===== src/rtl/aos_softreg_router_pkg.sv =====
// ----------------------------------------------------------------------------
// aos_softreg_router_pkg
// Shared types and helpers for the SoftReg router and its read tracker.
//   SoftRegReq / SoftRegResp : host and app SoftReg channel structs
//   aos_sr_req_ent_t          : request buffer entry (request without valid)
//   aos_sr_tag_t              : outstanding-read tag {err, idx}
//   AOS_SR_ERR_DATA           : default data returned on error responses
//   aos_sr_app_idx_w()        : width of the app-index address field
//   aos_sr_strip_idx()        : removes the app-index field from an address
//   aos_sr_sat_add16()        : saturating add for the 16-bit statistics
// ----------------------------------------------------------------------------
package aos_softreg_router_pkg;

  typedef struct packed {
    logic        valid;
    logic        isWrite;
    logic [31:0] addr;
    logic [63:0] data;
  } SoftRegReq;

  typedef struct packed {
    logic        valid;
    logic [63:0] data;
  } SoftRegResp;

  typedef struct packed {
    logic        isWrite;
    logic [31:0] addr;
    logic [63:0] data;
  } aos_sr_req_ent_t;

  typedef struct packed {
    logic       err;
    logic [7:0] idx;
  } aos_sr_tag_t;

  localparam logic [63:0] AOS_SR_ERR_DATA = 64'hDEAD_BEEF_DEAD_BEEF;

  // A single app still gets a 1-bit field so idx = 1 can be rejected.
  function automatic int aos_sr_app_idx_w(input int num_apps);
    return (num_apps <= 2) ? 1 : $clog2(num_apps);
  endfunction

  // Bits below lsb stay in place, bits above the field shift down by w and
  // the top w bits fill with zero.
  function automatic logic [31:0] aos_sr_strip_idx(input logic [31:0] addr,
                                                   input int          lsb,
                                                   input int          w);
    logic [31:0] low_mask;
    logic [31:0] upper;
    low_mask = (32'd1 << lsb) - 32'd1;
    upper    = (addr >> (lsb + w)) << lsb;
    return upper | (addr & low_mask);
  endfunction

  function automatic logic [15:0] aos_sr_sat_add16(input logic [15:0] a,
                                                   input logic [8:0]  b);
    logic [16:0] sum;
    sum = {1'b0, a} + {8'd0, b};
    return sum[16] ? 16'hFFFF : sum[15:0];
  endfunction

endpackage


===== src/rtl/aos_softreg_router_read_tracker.sv =====
// ----------------------------------------------------------------------------
// aos_sr_read_tracker
// In-order FIFO of outstanding read tags. The head tag is resolved each cycle
// by an error tag, a disabled app, the app's response, or the head timeout.
// Responses that do not belong to the head read are counted as stray.
//   clk_i, rst_i      : clock, synchronous active-high reset
//   push_i/push_tag_i : new read tag (caller only pushes when push_ready_o)
//   push_ready_o      : room for a tag this cycle (includes same-cycle pop)
//   app_enable_i      : per-app enable mask
//   app_resp_i        : per-app SoftReg responses
//   host_resp_o       : registered host read response, 1-cycle valid
//   stat_timeouts_o   : saturating count of reads answered by timeout
//   stat_stray_o      : saturating count of discarded app responses
// ----------------------------------------------------------------------------
module aos_sr_read_tracker
  import aos_softreg_router_pkg::*;
#(
  parameter int          NUM_APPS       = 4,
  parameter int          MAX_RD_LOG     = 2,
  parameter int unsigned TIMEOUT_CYCLES = 1024,
  parameter logic [63:0] ERR_DATA       = AOS_SR_ERR_DATA
) (
  input  logic                clk_i,
  input  logic                rst_i,
  input  logic                push_i,
  input  aos_sr_tag_t         push_tag_i,
  output logic                push_ready_o,
  input  logic [NUM_APPS-1:0] app_enable_i,
  input  SoftRegResp          app_resp_i [NUM_APPS],
  output SoftRegResp          host_resp_o,
  output logic [15:0]         stat_timeouts_o,
  output logic [15:0]         stat_stray_o
);

  localparam int          DEPTH = 1 << MAX_RD_LOG;
  localparam int          PTR_W = (MAX_RD_LOG < 1) ? 1 : MAX_RD_LOG;
  localparam logic [31:0] TMO   = 32'(TIMEOUT_CYCLES);

  aos_sr_tag_t          tag_mem_q [DEPTH];
  logic [PTR_W-1:0]     wr_q, rd_q;
  logic [MAX_RD_LOG:0]  cnt_q;
  logic [31:0]          timer_q;
  SoftRegResp           resp_q, resp_d;
  logic [15:0]          timeouts_q, stray_q;

  aos_sr_tag_t  head;
  logic         empty, full, pop, timeout_hit, consumed;
  logic         head_en, head_rsp_valid;
  logic [63:0]  head_rsp_data;
  logic [255:0] en_ext, rsp_valid_ext;
  logic [8:0]   stray_cnt;

  assign empty = (cnt_q == '0);
  assign full  = (cnt_q == (MAX_RD_LOG+1)'(DEPTH));
  assign head  = tag_mem_q[rd_q];

  assign en_ext  = 256'(app_enable_i);
  assign head_en = en_ext[head.idx];

  always_comb begin
    rsp_valid_ext = '0;
    head_rsp_data = '0;
    for (int i = 0; i < NUM_APPS; i++) begin
      rsp_valid_ext[8'(i)] = app_resp_i[i].valid;
      if (head.idx == 8'(i)) head_rsp_data = app_resp_i[i].data;
    end
  end
  assign head_rsp_valid = rsp_valid_ext[head.idx];

  // Resolution priority: error/disabled first, then a real response, then
  // the timeout, so a response landing on the expiry cycle still wins.
  always_comb begin
    pop         = 1'b0;
    timeout_hit = 1'b0;
    resp_d      = '0;
    if (!empty) begin
      if (head.err || !head_en) begin
        pop    = 1'b1;
        resp_d = '{valid: 1'b1, data: ERR_DATA};
      end else if (head_rsp_valid) begin
        pop    = 1'b1;
        resp_d = '{valid: 1'b1, data: head_rsp_data};
      end else if ((TIMEOUT_CYCLES != 0) && (timer_q == '0)) begin
        pop         = 1'b1;
        timeout_hit = 1'b1;
        resp_d      = '{valid: 1'b1, data: ERR_DATA};
      end
    end
  end

  assign consumed = !empty && !head.err && head_en && head_rsp_valid;

  always_comb begin
    stray_cnt = '0;
    for (int i = 0; i < NUM_APPS; i++) begin
      if (app_resp_i[i].valid && !(consumed && (head.idx == 8'(i))))
        stray_cnt = stray_cnt + 9'd1;
    end
  end

  assign push_ready_o = !full || pop;

  always_ff @(posedge clk_i) begin
    if (push_i) tag_mem_q[wr_q] <= push_tag_i;
  end

  always_ff @(posedge clk_i) begin
    if (rst_i) begin
      wr_q       <= '0;
      rd_q       <= '0;
      cnt_q      <= '0;
      timer_q    <= TMO;
      resp_q     <= '0;
      timeouts_q <= '0;
      stray_q    <= '0;
    end else begin
      if (push_i) wr_q <= (wr_q == PTR_W'(DEPTH-1)) ? '0 : wr_q + 1'b1;
      if (pop)    rd_q <= (rd_q == PTR_W'(DEPTH-1)) ? '0 : rd_q + 1'b1;
      cnt_q <= cnt_q + (MAX_RD_LOG+1)'(push_i) - (MAX_RD_LOG+1)'(pop);
      // The timer idles at full scale and only runs while a read is at the
      // head, so every new head starts with the whole window.
      if (pop)                           timer_q <= TMO;
      else if (!empty && timer_q != '0) timer_q <= timer_q - 32'd1;
      resp_q     <= resp_d;
      timeouts_q <= aos_sr_sat_add16(timeouts_q, {8'd0, timeout_hit});
      stray_q    <= aos_sr_sat_add16(stray_q, stray_cnt);
    end
  end

  assign host_resp_o     = resp_q;
  assign stat_timeouts_o = timeouts_q;
  assign stat_stray_o    = stray_q;

endmodule


===== src/rtl/aos_softreg_router.sv =====
// ----------------------------------------------------------------------------
// aos_softreg_router
// Single-level SoftReg router from the shell to NUM_APPS app ports. Host
// requests are buffered, decoded at the buffer head and dispatched one per
// cycle; reads are tracked in order so host responses keep request order.
//   clk, rst          : clock, synchronous active-high reset
//   app_enable        : per-app enable mask
//   softreg_req       : host request in
//   softreg_resp      : host response out (registered)
//   app_softreg_req   : per-app requests out (registered, 1-cycle valid)
//   app_softreg_resp  : per-app responses in
//   stat_dropped      : requests dropped (buffer full / write to bad target)
//   stat_timeouts     : reads answered by timeout
//   stat_stray        : app responses not matching the head read
// ----------------------------------------------------------------------------
module aos_softreg_router
  import aos_softreg_router_pkg::*;
#(
  parameter int          NUM_APPS           = 4,
  parameter int          ROUTE_LSB          = 3,
  parameter int          REQ_FIFO_LOG_DEPTH = 2,
  parameter int          MAX_RD_LOG         = 2,
  parameter int unsigned TIMEOUT_CYCLES     = 1024,
  parameter logic [63:0] ERR_DATA           = AOS_SR_ERR_DATA
) (
  input  logic                clk,
  input  logic                rst,
  input  logic [NUM_APPS-1:0] app_enable,
  input  SoftRegReq           softreg_req,
  output SoftRegResp          softreg_resp,
  output SoftRegReq           app_softreg_req  [NUM_APPS],
  input  SoftRegResp          app_softreg_resp [NUM_APPS],
  output logic [15:0]         stat_dropped,
  output logic [15:0]         stat_timeouts,
  output logic [15:0]         stat_stray
);

  localparam int APP_IDX_W = aos_sr_app_idx_w(NUM_APPS);
  localparam int REQ_DEPTH = 1 << REQ_FIFO_LOG_DEPTH;
  localparam int RPTR_W    = (REQ_FIFO_LOG_DEPTH < 1) ? 1 : REQ_FIFO_LOG_DEPTH;

  // Request buffer
  aos_sr_req_ent_t             rbuf_q [REQ_DEPTH];
  logic [RPTR_W-1:0]           rwr_q, rrd_q;
  logic [REQ_FIFO_LOG_DEPTH:0] rcnt_q;
  logic                        rfull, rempty, enq, deq, in_drop;

  assign rfull   = (rcnt_q == (REQ_FIFO_LOG_DEPTH+1)'(REQ_DEPTH));
  assign rempty  = (rcnt_q == '0);
  assign enq     = softreg_req.valid && !rfull;
  assign in_drop = softreg_req.valid && rfull;

  always_ff @(posedge clk) begin
    if (enq) rbuf_q[rwr_q] <= '{isWrite: softreg_req.isWrite,
                                addr:    softreg_req.addr,
                                data:    softreg_req.data};
  end

  always_ff @(posedge clk) begin
    if (rst) begin
      rwr_q  <= '0;
      rrd_q  <= '0;
      rcnt_q <= '0;
    end else begin
      if (enq) rwr_q <= (rwr_q == RPTR_W'(REQ_DEPTH-1)) ? '0 : rwr_q + 1'b1;
      if (deq) rrd_q <= (rrd_q == RPTR_W'(REQ_DEPTH-1)) ? '0 : rrd_q + 1'b1;
      rcnt_q <= rcnt_q + (REQ_FIFO_LOG_DEPTH+1)'(enq)
                       - (REQ_FIFO_LOG_DEPTH+1)'(deq);
    end
  end

  // Head decode
  aos_sr_req_ent_t        head;
  logic [APP_IDX_W-1:0]   head_idx;
  logic [7:0]             head_idx8;
  logic [255:0]           en_ext;
  logic                   head_ok;
  SoftRegReq              fwd;

  assign head      = rbuf_q[rrd_q];
  assign head_idx  = head.addr[ROUTE_LSB +: APP_IDX_W];
  assign head_idx8 = 8'(head_idx);
  assign en_ext    = 256'(app_enable);
  assign head_ok   = (int'(head_idx8) < NUM_APPS) && en_ext[head_idx8];
  assign fwd       = '{valid:   1'b1,
                       isWrite: head.isWrite,
                       addr:    aos_sr_strip_idx(head.addr, ROUTE_LSB, APP_IDX_W),
                       data:    head.data};

  // Dispatch
  logic        trk_push, trk_ready, fwd_valid, inv_drop;
  aos_sr_tag_t push_tag;

  assign push_tag = '{err: !head_ok, idx: head_idx8};

  // A read blocked on a full tracker holds the head, so any writes queued
  // behind it wait too and host ordering is preserved.
  always_comb begin
    deq       = 1'b0;
    trk_push  = 1'b0;
    fwd_valid = 1'b0;
    inv_drop  = 1'b0;
    if (!rempty) begin
      if (head.isWrite) begin
        deq = 1'b1;
        if (head_ok) fwd_valid = 1'b1;
        else         inv_drop  = 1'b1;
      end else if (trk_ready) begin
        deq       = 1'b1;
        trk_push  = 1'b1;
        fwd_valid = head_ok;
      end
    end
  end

  SoftRegReq   app_req_q [NUM_APPS];
  logic [15:0] dropped_q;

  always_ff @(posedge clk) begin
    if (rst) begin
      for (int i = 0; i < NUM_APPS; i++) app_req_q[i] <= '0;
      dropped_q <= '0;
    end else begin
      for (int i = 0; i < NUM_APPS; i++)
        app_req_q[i] <= (fwd_valid && (head_idx8 == 8'(i))) ? fwd : '0;
      dropped_q <= aos_sr_sat_add16(dropped_q,
                                    {8'd0, in_drop} + {8'd0, inv_drop});
    end
  end

  always_comb begin
    for (int i = 0; i < NUM_APPS; i++) app_softreg_req[i] = app_req_q[i];
  end
  assign stat_dropped = dropped_q;

  aos_sr_read_tracker #(
    .NUM_APPS       (NUM_APPS),
    .MAX_RD_LOG     (MAX_RD_LOG),
    .TIMEOUT_CYCLES (TIMEOUT_CYCLES),
    .ERR_DATA       (ERR_DATA)
  ) u_read_tracker (
    .clk_i           (clk),
    .rst_i           (rst),
    .push_i          (trk_push),
    .push_tag_i      (push_tag),
    .push_ready_o    (trk_ready),
    .app_enable_i    (app_enable),
    .app_resp_i      (app_softreg_resp),
    .host_resp_o     (softreg_resp),
    .stat_timeouts_o (stat_timeouts),
    .stat_stray_o    (stat_stray)
  );

endmodule


===== config.mk =====
export PLATFORM = asap7
export DESIGN_NAME = aos_softreg_router
export DESIGN_NICKNAME = d
export VERILOG_FILES = /design/src/rtl/aos_softreg_router_pkg.sv /design/src/rtl/aos_softreg_router_read_tracker.sv /design/src/rtl/aos_softreg_router.sv
export SDC_FILE = /design/constraint.sdc
export NUM_CORES = 1
export LEC_CHECK = 0
export BUFFER_PORTS_ARGS = -buffer_cell BUFx2_ASAP7_75t_R
export CAP_MARGIN = 20
export CORE_MARGIN = 1
export CORE_UTILIZATION = 50
export CORNER = TC
export CTS_BUF_LIST = BUFx4_ASAP7_75t_R
export CTS_CLUSTER_DIAMETER = 50
export DETAILED_ROUTE_END_ITERATION = 10
export PLACE_DENSITY = 0.82
export SLEW_MARGIN = 0
export SYNTH_ARGS = -nofsm -noshare
export SYNTH_HDL_FRONTEND = slang
export SYNTH_SLANG_ARGS = --single-unit

===== constraint.sdc =====
# times in ps, capacitances in fF
create_clock -name clk -period 1130 [get_ports clk]
set_clock_uncertainty 10 [all_clocks]
set_input_delay 226 -clock clk [delete_from_list [all_inputs] [get_ports clk]]
set_output_delay 226 -clock clk [all_outputs]
set_load 0.5 [all_outputs]

**Word-level counts from Yosys, hierarchy flattened**

Memories as Yosys holds them, arrays and structs flattened. A register that Yosys moved wholly into a read port is not among the register bits.
Cells that the tools add are included.

- Add/subtract/negate cells: 16
- $lt $le $gt $ge: 3
- Equal/unequal tests: 12
- Multiplexer cells: 62
- Bitwise operators: 5
- Reductions and logical operators: 40

Operators by type and width:

| kind | number |
|---|---|
| 98-bit two-way mux | 8 |
| 64-bit two-way mux | 4 |
| 65-bit two-way mux | 3 |
| 16-bit two-way mux | 3 |
| 32-bit zero test | 1 |
| 32-bit nonzero test | 1 |
| 32-bit by 1-bit subtractor with 32-bit output (second input constant) | 1 |
| 1-bit two-way mux | 30 |
| 30-bit by 3-bit OR with 30-bit output | 1 |
| 9-bit two-way mux | 3 |
| 1-bit logical AND | 19 |
| 9-bit by 1-bit adder with 9-bit output (second input constant) | 2 |
| 16-bit by 1-bit adder with 17-bit output | 1 |
| 16-bit by 2-bit adder with 17-bit output | 1 |
| 16-bit by 9-bit adder with 17-bit output | 1 |
| 1-bit binary-select mux with 8-bit select | 2 |
| 8-bit by 2-bit == test with 1-bit output (second input constant) | 2 |
| 8-bit zero test | 2 |
| 2-bit two-way mux | 8 |
| 2-bit == test (second input constant) | 6 |
| 1-bit zero test | 10 |
| 2-bit by 9-bit less-than comparator with 1-bit output (second input constant) | 1 |
| 8-bit by 9-bit less-than comparator with 1-bit output (second input constant) | 1 |
| 2-bit by 1-bit adder with 2-bit output (second input constant) | 4 |
| 14 further kinds | 23 |

- Register bits: 159
- Memory bits (writable): 792
- Output and inout bits: 505
- Word-level logic and storage cells: 154
- Memories: 3

Memories:

| memory | words | width | read ports | clocked after Yosys merged registers in | write ports | RTL line | text |
|---|---|---|---|---|---|---|---|
| app_req_q | 4 | 98 | 4 | 0 | 4 | aos_softreg_router.sv:116 | `SoftRegReq app_req_q [NUM_APPS];` |
| rbuf_q | 4 | 97 | 1 | 1 | 1 | aos_softreg_router.sv:43 | `aos_sr_req_ent_t rbuf_q [REQ_DEPTH];` |
| u_read_tracker.tag_mem_q | 4 | 3 | 1 | 1 | 1 | aos_softreg_router_read_tracker.sv:39 | `aos_sr_tag_t tag_mem_q [DEPTH];` |

**Longest topological paths before layout**

Gate-level depths: netlist of the first run.

- Depth in word-level cells: 17
- Depth in mapped cells: 20

**Modules after synthesis**

A second synthesis of the first run with hierarchy kept.

- Cells, all modules: 4,387
- Area, all modules: 574.816 um^2

Modules (own cells, without submodules):

| module | instances | cells an instance | area an instance (um^2) |
|---|---|---|---|
| aos_softreg_router | 1 | 3,368 | 443.232 |
| aos_sr_read_tracker | 1 | 1,019 | 131.584 |

**Worst setup path before layout of the first run**

OpenSTA, ideal clock, no wires.

- Path kind: in2reg
- Start: input app_enable[2]
- End: register dropped_q[0] (netlist: stat_dropped[0])
- Setup time: 21.5 ps
- Arrival time: 716.6 ps
- Slack: 381.9 ps
- Stages: 15
- Cell sequence: INVx1 -> OA211x2 -> AO21x1 -> AND3x1 -> FAx1 -> OR3x1 -> OR3x1 -> OR3x1 -> OR3x1 -> OR2x2 -> OR3x1 -> OR3x1 -> OR3x1 -> BUFx2 -> AOI21x1

- Cells in the longest elaborated chain, start to end: 9

RTL lines:

| item | RTL line | text |
|---|---|---|
| start: declaration | aos_softreg_router.sv:28 | `input logic [NUM_APPS-1:0] app_enable,` |
| 1-bit binary-select mux with 2-bit select | aos_softreg_router.sv:84 | `assign head_ok = (int'(head_idx8) < NUM_APPS) && en_ext[head_idx8];` |
| 1-bit two-way mux (not written as such) | aos_softreg_router.sv:84 |  |
| 1-bit logical AND | aos_softreg_router.sv:84 |  |
| 1-bit two-way mux | aos_softreg_router.sv:106 | `if (head_ok) fwd_valid = 1'b1;` |
| 1-bit two-way mux | aos_softreg_router.sv:104 | `if (head.isWrite) begin` |
| 1-bit two-way mux | aos_softreg_router.sv:103 | `if (!rempty) begin` |
| 1-bit by 1-bit adder with 2-bit output | aos_softreg_router.sv:127 | `{8'd0, in_drop} + {8'd0, inv_drop});` |
| 16-bit by 2-bit adder with 17-bit output | aos_softreg_router_pkg.sv:59 | `sum = {1'b0, a} + {8'd0, b};` |
| 16-bit two-way mux | aos_softreg_router_pkg.sv:60 | `return sum[16] ? 16'hFFFF : sum[15:0];` |
| end signal: assignment | aos_softreg_router.sv:126 | `dropped_q <= aos_sr_sat_add16(dropped_q,` |
| end: declaration | aos_softreg_router.sv:117 | `logic [15:0] dropped_q;` |

No other way between the ends. The select of a mux whose other input is x is not followed.
A chain may end at the register's enable or synchronous reset.

==> metrics.txt, run 1 <==
Clk pwr share 17.0%; critical path startpoint category register; full die area 1262 um2; reg2reg setup slack 278 ps; run status finished with violations; Final Hold Vio Count 0; drt first-iter violations 901; most used cell, CP OR3x1; Critical Path RT 1226 ps; failing checks max-slew violations; core area 1112 um2; Hold Startpoint u_read_tracker.stat_stray_o[15]; Slew Limit Headroom -16.13%; Hold Crit Endpoint u_read_tracker.stat_stray_o[15]; cell area after layout 644.4 um2; Bufs on Longest Clock Path 3; # fillers 5,442; Cell Area, Placed 617.1 um2; drt wl/cell 2.293 um; root buffer cell BUFx4; M2 wire length 4.322 mm; Syn Inst Count 4,461; NetSw 0.001431 W; worst-path cell chain OA211x2 > AO21x1 > NAND2x1 > OA211x2 > AO21x1 > AND3x1 > FAx1 > OR3x1 > OR3x1 > OR3x1 > OR3x1 > OR2x2 > OR3x1 > OR3x1 > OR3x1 > OA21x2 > NOR2x1; CP max FO 50; WL final 12.99 mm; synth warn 1; Total Power 0.004255 W; H-Tree Depth 4; Post-CTS Setup Bufs 0; number of port buffers 860; Starting Density 50.55%; gr usage total 12.02%; Int Pwr 0.002823 W; Final HPWL DP 9.395 mm; # IOs 869; ANT nets after route 0; max-slew violations 75; largest net degree at the start of global routing 129; Max Fclk 1174 MHz; total vias in the final route 38.71k; pre-CTS WS 287.5 ps; Flop pwr share 41.5%; Worst Hold Path Cells 1; wire length of the first global-routing pass 19.25 mm; grt ovf 0; ANT cells 0; PostCTS Resize Cnt 0; M3 wire length 5.898 mm; Pwr Density 6603 nW/um2; Reg-to-Reg End stat_dropped[11]; Inst Count DP 5,389; clock sinks 947; final worst path period need 852.1 ps; Comb power frac 41.5%; Setup crit end kind register; slew at the pin with the worst max-slew slack 371.6 ps; Synth-to-Final Area Change 14.66%; setup ws final 277.9 ps; slowest cell delay on critical path 133 ps; Leakage 588.3 nW; Synth Area per Inst 0.1260 um2; DIE WIDTH 35.53 um; unique cell type count in the Yosys netlist 32; clock latency on the worst-skew pair 129 ps; worst r2r path cells 17; period utilization 75.41%; M4 Routed Length 1.716 mm; final net count 5,617; worst vdd ir 3187 uV; RSZ-0062 raised after global routing no; vias per cell 6.833; fin cells 5,665; Seq cells post-synth 947; TritonCTS clock tree built; number of core rows 123; CTS Buf Count 162; critical path class register to register; drt first pass iters 4; vias in the first global route 35.30k; final setup fails 0; worst hold path type register to register; hold buffer count at cts 0; Crit-path slowest cell DFFHQNx3; die height 35.53 um; # DRC 0; Switching Share 33.63%; max_cap viols 0; Arrival @ worst endpoint 948 ps; clk slew on worst S/H paths 19 ps; fraction of layout cells with a size suffix above 1 39.44%; Final GP Congestion 0.6516; setup TNS 0 ps; mapped cell area 562.0 um2; sequential fraction of the synthesis area 49.13%
==> placed cells by master (no fill, tap or decap), types with 5 or more instances in the layout <==
master / Yosys / final
INVx4: 0 / 5
BUFx2: 277 / 860
AND2x2: 597 / 597
INVx1: 727 / 726
XNOR2x2: 43 / 43
AND3x1: 38 / 38
DFFHQNx1: 947 / 945
NOR2x1: 525 / 525
OR3x1: 99 / 99
OA211x2: 173 / 173
AO21x1: 658 / 657
XOR2x2: 12 / 12
NAND2x1: 140 / 140
AOI21x1: 43 / 43
NOR3x1: 5 / 5
OR5x1: 6 / 6
OR4x1: 11 / 11
TIELOx1: 1 / 8
OR2x2: 12 / 12
BUFx6f: 2 / 8
FAx1: 5 / 5
AND4x1: 14 / 14
BUFx3: 3 / 25
OA21x2: 96 / 96
BUFx4: 0 / 223
OAI21x1: 14 / 14
INVx2: 0 / 40
==> worst max-delay path by stage <==
stage	cells past startpoint	slack (ps)	end	start
2_1_floorplan	15	382	stat_dropped[0]	app_enable[2]
3_5_place_dp	18	287	stat_dropped[11]	register
4_1_cts	17	282	stat_dropped[6]	register
5_1_grt	17	260	stat_dropped[11]	register
3_3_place_gp	17	291	stat_dropped[11]	register
6_report	17	278	stat_dropped[11]	register
==> metal layers <==
| metal | track usage [%] | vias up |
|---|---|---|
| M4 | 5.878 | 778 |
| M3 | 23.39 | 2571 |
| M5 | 6.089 | 2 |
| M7 | 0 | - |
| M6 | 0 | 0 |
| M1 | - | 15440 |
| M2 | 24.00 | 19920 |
==> state kept, by name, summed over array words and instances, names as in the netlist, 3 cells and up, named ones only <==
name and cells:
stat_dropped 16, u_read_tracker.tag_mem_q 12, rcnt_q 3, u_read_tracker.timer_q 32, u_read_tracker.cnt_q 3, u_read_tracker.stat_timeouts_o 16, rbuf_q 388, app_req_q 384
u_read_tracker.host_resp_o 65, u_read_tracker.stat_stray_o 16
==> worst max-delay path, delay by kind of cell (launching register included) <==
family,cells,cell delay [ps]
AOI/OAI and AO/OA,5,221
adders and majority gates,1,31
DFF,1,133
and+or+nand+nor,11,425
==> cell families (layout without fill, tap and decap cells) <==
kind of cell | after synthesis | after routing | share of synthesized area (%)
compound gates | 990 | 990 | 16.92
simple gates | 1452 | 1452 | 22.79
flops | 947 | 947 | 49.13
xor+xnor | 55 | 55 | 1.570
fa+ha+maj | 7 | 7 | 0.2283
buf+inv | 1009 | 1898 | 9.350
other cells | 1 | 8 | 0.007783
==> power groups by stage <==
stage | clock (W) | sequential (W) | combinational (W)
final | 0.000722 | 0.00177 | 0.00177
after global routing | 0.000764 | 0.00178 | 0.00185
after CTS | 0.000727 | 0.00177 | 0.00175
after detailed placement | 0 | 0.00181 | 0.00174
after global placement | 0 | 0.00180 | 0.00173
after floorplan | 0 | 0.00178 | 0.00149
==> synthesized netlist by cell type (all sizes together) <==
library cell / n / area share [%]
AND2: 597 / 9.3
AND3: 38 / 0.59
AND4: 14 / 0.25
AND5: 4 / 0.083
AO21: 658 / 10
AO221: 2 / 0.052
AOI21: 43 / 0.89
AOI22: 1 / 0.026
AOI221: 1 / 0.036
BUF: 282 / 3.7
DFFHQN: 947 / 49
FA: 5 / 0.18
INV: 727 / 5.7
MAJ: 2 / 0.047
NAND2: 140 / 2.2
NOR2: 525 / 8.2
NOR3: 5 / 0.14
OA21: 96 / 1.7
OA211: 173 / 3.6
OA22: 1 / 0.026
OA33: 1 / 0.026
OAI21: 14 / 0.29
OR2: 12 / 0.19
OR3: 100 / 1.6
OR4: 11 / 0.20
OR5: 6 / 0.12
TIELO: 1 / 0.0078
XNOR2: 43 / 1.2
XOR2: 12 / 0.34
==> layout make-up <==
| cell class | count | area, um2 | share of cell area [%] |
|---|---|---|---|
| multi-input combinational | 2504 | 233.3 | 36.20 |
| clock inverter | 50 | 3.251 | 0.5045 |
| timing repair buffer | 898 | 67.77 | 10.52 |
| sequential | 947 | 276.2 | 42.86 |
| tap | 308 | 8.981 | 1.394 |
| inverter | 727 | 31.81 | 4.937 |
| tie | 8 | 0.3499 | 0.05430 |
| clock buffer | 223 | 22.76 | 3.532 |
==> metrics by stage <==
| stage | utilization [%] | hold WS [ps] |
|---|---|---|
| detailed placement | 55.50 | 48.14 |
| global placement | 55.48 | 46.99 |
| CTS | 57.84 | 48.74 |
| floorplan | - | 45.14 |
| global route | 57.96 | 49.72 |
| finish | 57.96 | 48.36 |
Note: power is estimated with default switching activity, not from simulation.
==> inputs of run 2 (changes only) <==
--- a/config.mk
+++ b/config.mk
@@ -5,6 +5,7 @@
 export SDC_FILE = /design/constraint.sdc
 export NUM_CORES = 1
 export LEC_CHECK = 0
+export ABC_AREA = 1
 export BUFFER_PORTS_ARGS = -buffer_cell BUFx2_ASAP7_75t_R
 export CAP_MARGIN = 20
 export CORE_MARGIN = 1
@@ -13,7 +14,7 @@
 export CTS_BUF_LIST = BUFx4_ASAP7_75t_R
 export CTS_CLUSTER_DIAMETER = 50
 export DETAILED_ROUTE_END_ITERATION = 10
-export PLACE_DENSITY = 0.82
+export PLACE_DENSITY = 0.85
 export SLEW_MARGIN = 0
 export SYNTH_ARGS = -nofsm -noshare
 export SYNTH_HDL_FRONTEND = slang
==> constraint.sdc (replaced) <==
# times in ps, capacitances in fF
create_clock -name clk -period 720 [get_ports clk]
set_clock_uncertainty 10 [all_clocks]
set_input_delay 144 -clock clk [delete_from_list [all_inputs] [get_ports clk]]
set_output_delay 144 -clock clk [all_outputs]
set_load 0.5 [all_outputs]
==> metrics.txt, run 2 <==
Total Power 0.006991 W; Final Util 58.21%; worst hold path type primary input to register; PostCTS Resize Cnt 0; ANT cells 0; drt first pass iters 4; Final GP Congestion 0.6721; RSZ-0062 raised after global routing no; clock sinks 947; wire length of the first global-routing pass 19.87 mm; setup TNS 0 ps; gr usage total 12.84%; number of port buffers 860; sequential fraction of the synthesis area 50.15%; root buffer cell BUFx4; max_cap viols 0; slew at the pin with the worst max-slew slack 384.4 ps; Max Fclk 1465 MHz; Leakage 547.5 nW; CTS Buf Count 160; vias in the first global route 35.66k; final setup fails 0; Critical Path RT 816 ps; drt wl/cell 2.505 um; grt ovf 0; CP max FO 9; max reg flops 388; total vias in the final route 38.34k; WL final 13.59 mm; unique cell type count in the Yosys netlist 41; Synth area leaders DFFHQNx1 (50%), NOR2x1 (14%), AO21x1 (13%); clk slew on worst S/H paths 19 ps; fraction of layout cells with a size suffix above 1 28.75%; # IOs 869; Bufs on Longest Clock Path 3; pre-CTS WS 35.67 ps; Commonest cells post-synth DFFHQNx1 (947), NOR2x1 (852), AO21x1 (792), INVx1 (571), BUFx2 (233); most used flip-flop cell after synthesis DFFHQNx1; worst hold slack 30.94 ps; most common cell in the netlist DFFHQNx1; full die area 1238 um2; # DRC 0; critical path class register to register; Synth Area per Inst 0.1315 um2; Final Hold Vio Count 0; Starting Density 50.42%; core area 1092 um2; failing checks max-slew violations; die height 35.18 um; setup ws final 37.63 ps; Pwr Density 11,000 nW/um2; M3 wire length 5.814 mm; DIE WIDTH 35.18 um; period utilization 94.77%; largest net degree at the start of global routing 122; run status finished with violations; FFs w/ async S/R, synth 0%; commonest non-fill, non-tap cell in the layout DFFHQNx1; final net count 5,380; drt first-iter violations 706; Seq cells post-synth 947; top cell type's share of synthesized area 50.15%; clock latency on the worst-skew pair 125 ps; final worst path period need 682.4 ps; worst vdd ir 3977 uV; TritonCTS clock tree built; Final HPWL DP 9.845 mm; Reg with most FFs rbuf_q; Syn Inst Count 4,187; Slew Limit Headroom -20.11%; hold buffer count at cts 0; Arrival @ worst endpoint 779 ps; Synth-to-Final Area Change 15.47%; M2 wire length 4.625 mm; max-slew violations 68; ANT nets after route 0; number of core rows 122; M4 Routed Length 2.090 mm; Post-CTS Setup Bufs 0; Hold Startpoint softreg_req[54]; vias per cell 7.069; synth warn 1; critical path startpoint category register; Setup crit end kind register; mapped cell area 550.6 um2; commonest cells after routing, fill and taps aside DFFHQNx1 (945), BUFx2 (860), NOR2x1 (852); area leader, netlist DFFHQNx1; H-Tree Depth 4
run 2: cell types whose count changed after synthesis, moves of 42 or more:
cell	before	now
XNOR2x2	43	1
INVx1	727	571
AO21x1	658	792
NAND2x1	140	66
AND2x2	597	130
OA211x2	173	19
OAI21x1	14	83
AOI21x1	43	109
OR3x1	99	11
BUFx2	277	233
NOR2x1	525	852
AO22x1	0	128
run 2: power by group:
part	switching, W	leakage, nW	total (W)	internal [W]
combinational	0.00168	305	0.00302	0.00134
sequential	0.000309	212	0.00284	0.00253
clock	0.000563	30.2	0.00114	0.000576
total	0.00255	547	0.00699	0.00444
run 2: cell type report:
class / instances / area [um2]
Sequential cell: 947 / 276.2
Clock buffer: 227 / 23.17
Fill cell: 5301 / 456.4
Multi-Input combinational cell: 2397 / 228.6
Tie cell: 8 / 0.3499
Timing Repair Buffer: 918 / 69.58
Clock inverter: 41 / 3.164
Tap cell: 306 / 8.923
Inverter: 579 / 25.85
run 2: routing by layer:
layer	GRT usage, %	vias to the layer above	share of wire (%)
M1	-	14910	-
M2	27.84	19770	34
M3	23.17	2827	43
M4	6.828	824	15
M5	6.046	12	7.7
M6	0	0	0.10
M7	0	-	0
run 2: cells by family (layout without fill, tap and decap cells):
| kind of cell | after synthesis | in the layout | share of synthesized area, % |
|---|---|---|---|
| AO/OA/AOI/OAI | 1194 | 1194 | 21.32 |
| XOR/XNOR | 47 | 47 | 1.372 |
| adder cells (fa/ha/maj) | 7 | 7 | 0.2330 |
| buffers and inverters | 842 | 1765 | 8.333 |
| flip-flops | 947 | 947 | 50.15 |
| other | 1 | 8 | 0.007944 |
| AND/OR/NAND/NOR | 1149 | 1149 | 18.58 |
run 2: stage by stage:
stage	area, um2	cells
floorplan	550.9	4194
global placement	609.0	5154
detailed placement	609.0	5154
CTS	635.3	5422
global route	635.8	5423
finish	635.8	5423
run 2: worst max-delay path, stage by stage, from the launching register on:
cell and delay [ps]:
DFFHQNx3 89, OR2x2 33, OA211x2 36, NOR2x1 32
AND3x1 33, AO21x1 18, AOI211x1 22, AND2x2 38
FAx1 32, NOR2x1 25, NAND2x1 22, NOR2x1 19
NAND2x1 20, NOR2x1 19, AND3x1 26, NAND2x1 19
NOR2x1 17, AND2x2 27, NAND2x1 17, NOR2x1 25
AND2x2 28, INVx1 11, OA21x2 22, OA21x2 21
run 2: worst paths after layout:
check / end / slack [ps] / depth (start not counted)
worst max-delay path: stat_dropped[13] / 38 / 23
worst min-delay path: rbuf_q[0][54] / 31 / 2
worst max register to register: stat_dropped[13] / 38 / 23
worst min register to register: stat_dropped[14] / 45 / 1
==> inputs of run 3 (changes only) <==
--- a/config.mk
+++ b/config.mk
@@ -14,8 +14,10 @@
 export CTS_BUF_LIST = BUFx4_ASAP7_75t_R
 export CTS_CLUSTER_DIAMETER = 50
 export DETAILED_ROUTE_END_ITERATION = 10
-export PLACE_DENSITY = 0.85
+export PLACE_DENSITY = 0.84
 export SLEW_MARGIN = 0
 export SYNTH_ARGS = -nofsm -noshare
 export SYNTH_HDL_FRONTEND = slang
+export SYNTH_HIERARCHICAL = 1
+export SYNTH_MINIMUM_KEEP_SIZE = 0
 export SYNTH_SLANG_ARGS = --single-unit
==> metrics.txt, run 3 <==
run status finished with violations; failing checks max-slew violations; max_cap viols 0; FFs w/ async S/R, synth 0%; final setup fails 0; # DRC 0; Leakage 589.1 nW; mapped cell area 633.3 um2; gr usage total 11.92%; area of the multi-input gates 289.7 um2; worst hold path type primary input to register; wire length of the first global-routing pass 21.33 mm; drt first-iter violations 875; WL final 14.32 mm; Hold Startpoint softreg_req[62]; Final Hold Vio Count 0; critical path class register to register; Final Util 56.45%; pre-CTS WS 26.82 ps; sequential fraction of the synthesis area 44.71%; Seq cells post-synth 971; H-Tree Depth 4; final net count 5,559; fraction of layout cells with a size suffix above 1 36.50%; synth warn 33; number of core rows 131; Reg-to-Reg End app_req_q[0][98]; register area 283.2 um2; RSZ-0062 raised after global routing no; Critical Path RT 825 ps; Synth area leaders DFFHQNx1 (45%), AO21x1 (8.5%), NOR3x2 (8.4%); TritonCTS clock tree built; DIE WIDTH 37.59 um; Inst Count DP 5,351; worst-path cell chain BUFx3 > AOI21x1 > NAND2x1 > AOI21x1 > OAI21x1 > NAND2x1 > AND2x2 > INVx1 > OR3x1 > OR3x1 > INVx1 > NOR2x1 > INVx1 > NAND2x1 > OAI21x1 > BUFx24 > NOR3x1; grt ovf 0; period utilization 95.96%; commonest cells after routing, fill and taps aside DFFHQNx1 (969), BUFx2 (860), AO21x1 (616); Hold Crit Endpoint rbuf_q[1][62]; fin cells 5,621; Worst Hold Path Cells 2; Setup crit end kind register; top cell type's share of synthesized area 44.71%; worst vdd ir 6582 uV; unique cell type count in the Yosys netlist 43; drt first pass iters 6; slowest cell delay on critical path 94 ps; Top delay family on crit path simple AND/OR/NAND/NOR gates; max-slew violations 13; ANT nets after route 0; Final HPWL DP 10.46 mm; # IOs 869; full die area 1413 um2; reg2reg setup slack 29 ps; Arrival @ worst endpoint 796 ps; number of port buffers 860; total vias in the final route 41.05k; Commonest cells post-synth DFFHQNx1 (971), AO21x1 (616), INVx1 (576), OA21x2 (321), NAND2x1 (302); Synth-to-Final Area Change 12.03%; core area 1257 um2; die height 37.59 um; critical path startpoint category register; Crit-path slowest cell DFFHQNx1; Reg with most FFs rbuf_q; Starting Density 50.39%; root buffer cell BUFx4; clock sinks 971; # fillers 5,511; Bufs on Longest Clock Path 3; ANT cells 0; Syn Inst Count 4,367; CP max FO 57; worst r2r path cells 17; clk slew on worst S/H paths 18 ps; slew at the pin with the worst max-slew slack 322.6 ps; most common cell in the netlist DFFHQNx1; Final GP Congestion 0.6911; vias per cell 7.303; Synth Area per Inst 0.1450 um2; clock latency on the worst-skew pair 128 ps; Slew Limit Headroom -0.8277%; max reg flops 388; vias in the first global route 38.79k; drt wl/cell 2.547 um; Buf/Inv on CP 5; most used flip-flop cell after synthesis DFFHQNx1; largest net degree at the start of global routing 107; commonest non-fill, non-tap cell in the layout DFFHQNx1; final worst path period need 690.9 ps; Pwr Density 11,140 nW/um2; CTS Buf Count 165; setup ws final 29.07 ps; Post-CTS Setup Bufs 0; Max Fclk 1447 MHz; setup TNS 0 ps; worst hold slack 30.26 ps; area leader, netlist DFFHQNx1
==> run 3: cell types whose count changed after synthesis, sizes merged, moves of 19 or more <==
cell / before / now
AO21: 792 / 617
AO22: 128 / 0
AO32: 0 / 108
AOI21: 109 / 90
BUF: 263 / 324
DFFHQN: 947 / 971
NAND2: 68 / 305
NOR2: 857 / 302
NOR3: 4 / 392
OA21: 59 / 321
OAI21: 83 / 38
XOR2: 46 / 26
==> run 3: worst reg2reg max path, stage delays in order (launching register included) <==
cell	delay, ps
DFFHQNx1	94
BUFx3	46
AOI21x1	17
NAND2x1	20
AOI21x1	18
OAI21x1	16
NAND2x1	28
AND2x2	30
INVx1	9
OR3x1	43
OR3x1	36
INVx1	11
NOR2x1	25
INVx1	31
NAND2x1	20
OAI21x1	49
BUFx24	72
NOR3x1	104
==> run 3: per-stage QoR <==
step | instance area, um2 | total power (W)
after floorplan | 634.8 | 0.006567
after global placement | 682.6 | 0.006735
after detailed placement | 682.6 | 0.006782
after CTS | 709.5 | 0.007905
after global routing | 709.5 | 0.008153
final | 709.5 | 0.007901
==> run 3: repair_timing <==
item	CTS	global route
gates resized for setup	0	1
hold endpoints to repair	0	0
hold buffers	0	0
setup endpoints to repair	0	14
==> run 3: area by class of cell <==
type | instances | share of cell area (%)
clock inverter | 35 | 0.4089
clock buffer | 235 | 3.380
tie | 32 | 0.1973
timing repair buffer | 949 | 10.27
multi-input combinational | 2487 | 40.83
inverter | 584 | 3.654
sequential | 971 | 39.92
tap | 328 | 1.348
==> run 3: power breakdown <==
part / internal, W / leakage [nW] / total [W] / switching (W)
sequential: 0.00252 / 217 / 0.00283 / 0.000310
combinational: 0.00142 / 342 / 0.00391 / 0.00249
clock: 0.000592 / 30.6 / 0.00116 / 0.000573
total: 0.00453 / 589 / 0.00790 / 0.00337
==> run 3: worst max path at each step <==
stage                  start                        endpoint  cells past startpoint  slack, ps
2_1_floorplan       register  u_read_tracker/stat_stray_o[1]                     24          2
3_3_place_gp   app_enable[1]  u_read_tracker/stat_stray_o[4]                     17         29
3_5_place_dp   app_enable[3]  u_read_tracker/stat_stray_o[6]                     17         27
4_1_cts             register  u_read_tracker/stat_stray_o[6]                     18         20
5_1_grt             register  u_read_tracker/stat_stray_o[2]                     18         12
6_report            register                app_req_q[0][98]                     17         29
==> run 3: kinds of logic (layout without fill, tap and decap cells) <==
group           Yosys count  in the layout  synth area share, %
xor+xnor                 31             31               0.7874
buf+inv                 908           1803                9.547
compound gates         1202           1202                18.70
simple gates           1249           1249                26.08
other cells               1             32             0.006907
fa+ha+maj                 5              5               0.1612
flops                   971            971                44.71
==> run 3: metal layers <==
metal  vias to the layer above  wire [um]  global-route usage, %
M2                       21440       5013                  26.99
M1                       15710          -                      -
M3                        3038       6077                  20.96
M4                         835       2205                  6.349
M5                          20        969                  4.845
M6                           6         51                 0.2335
M7                           -          0                      0
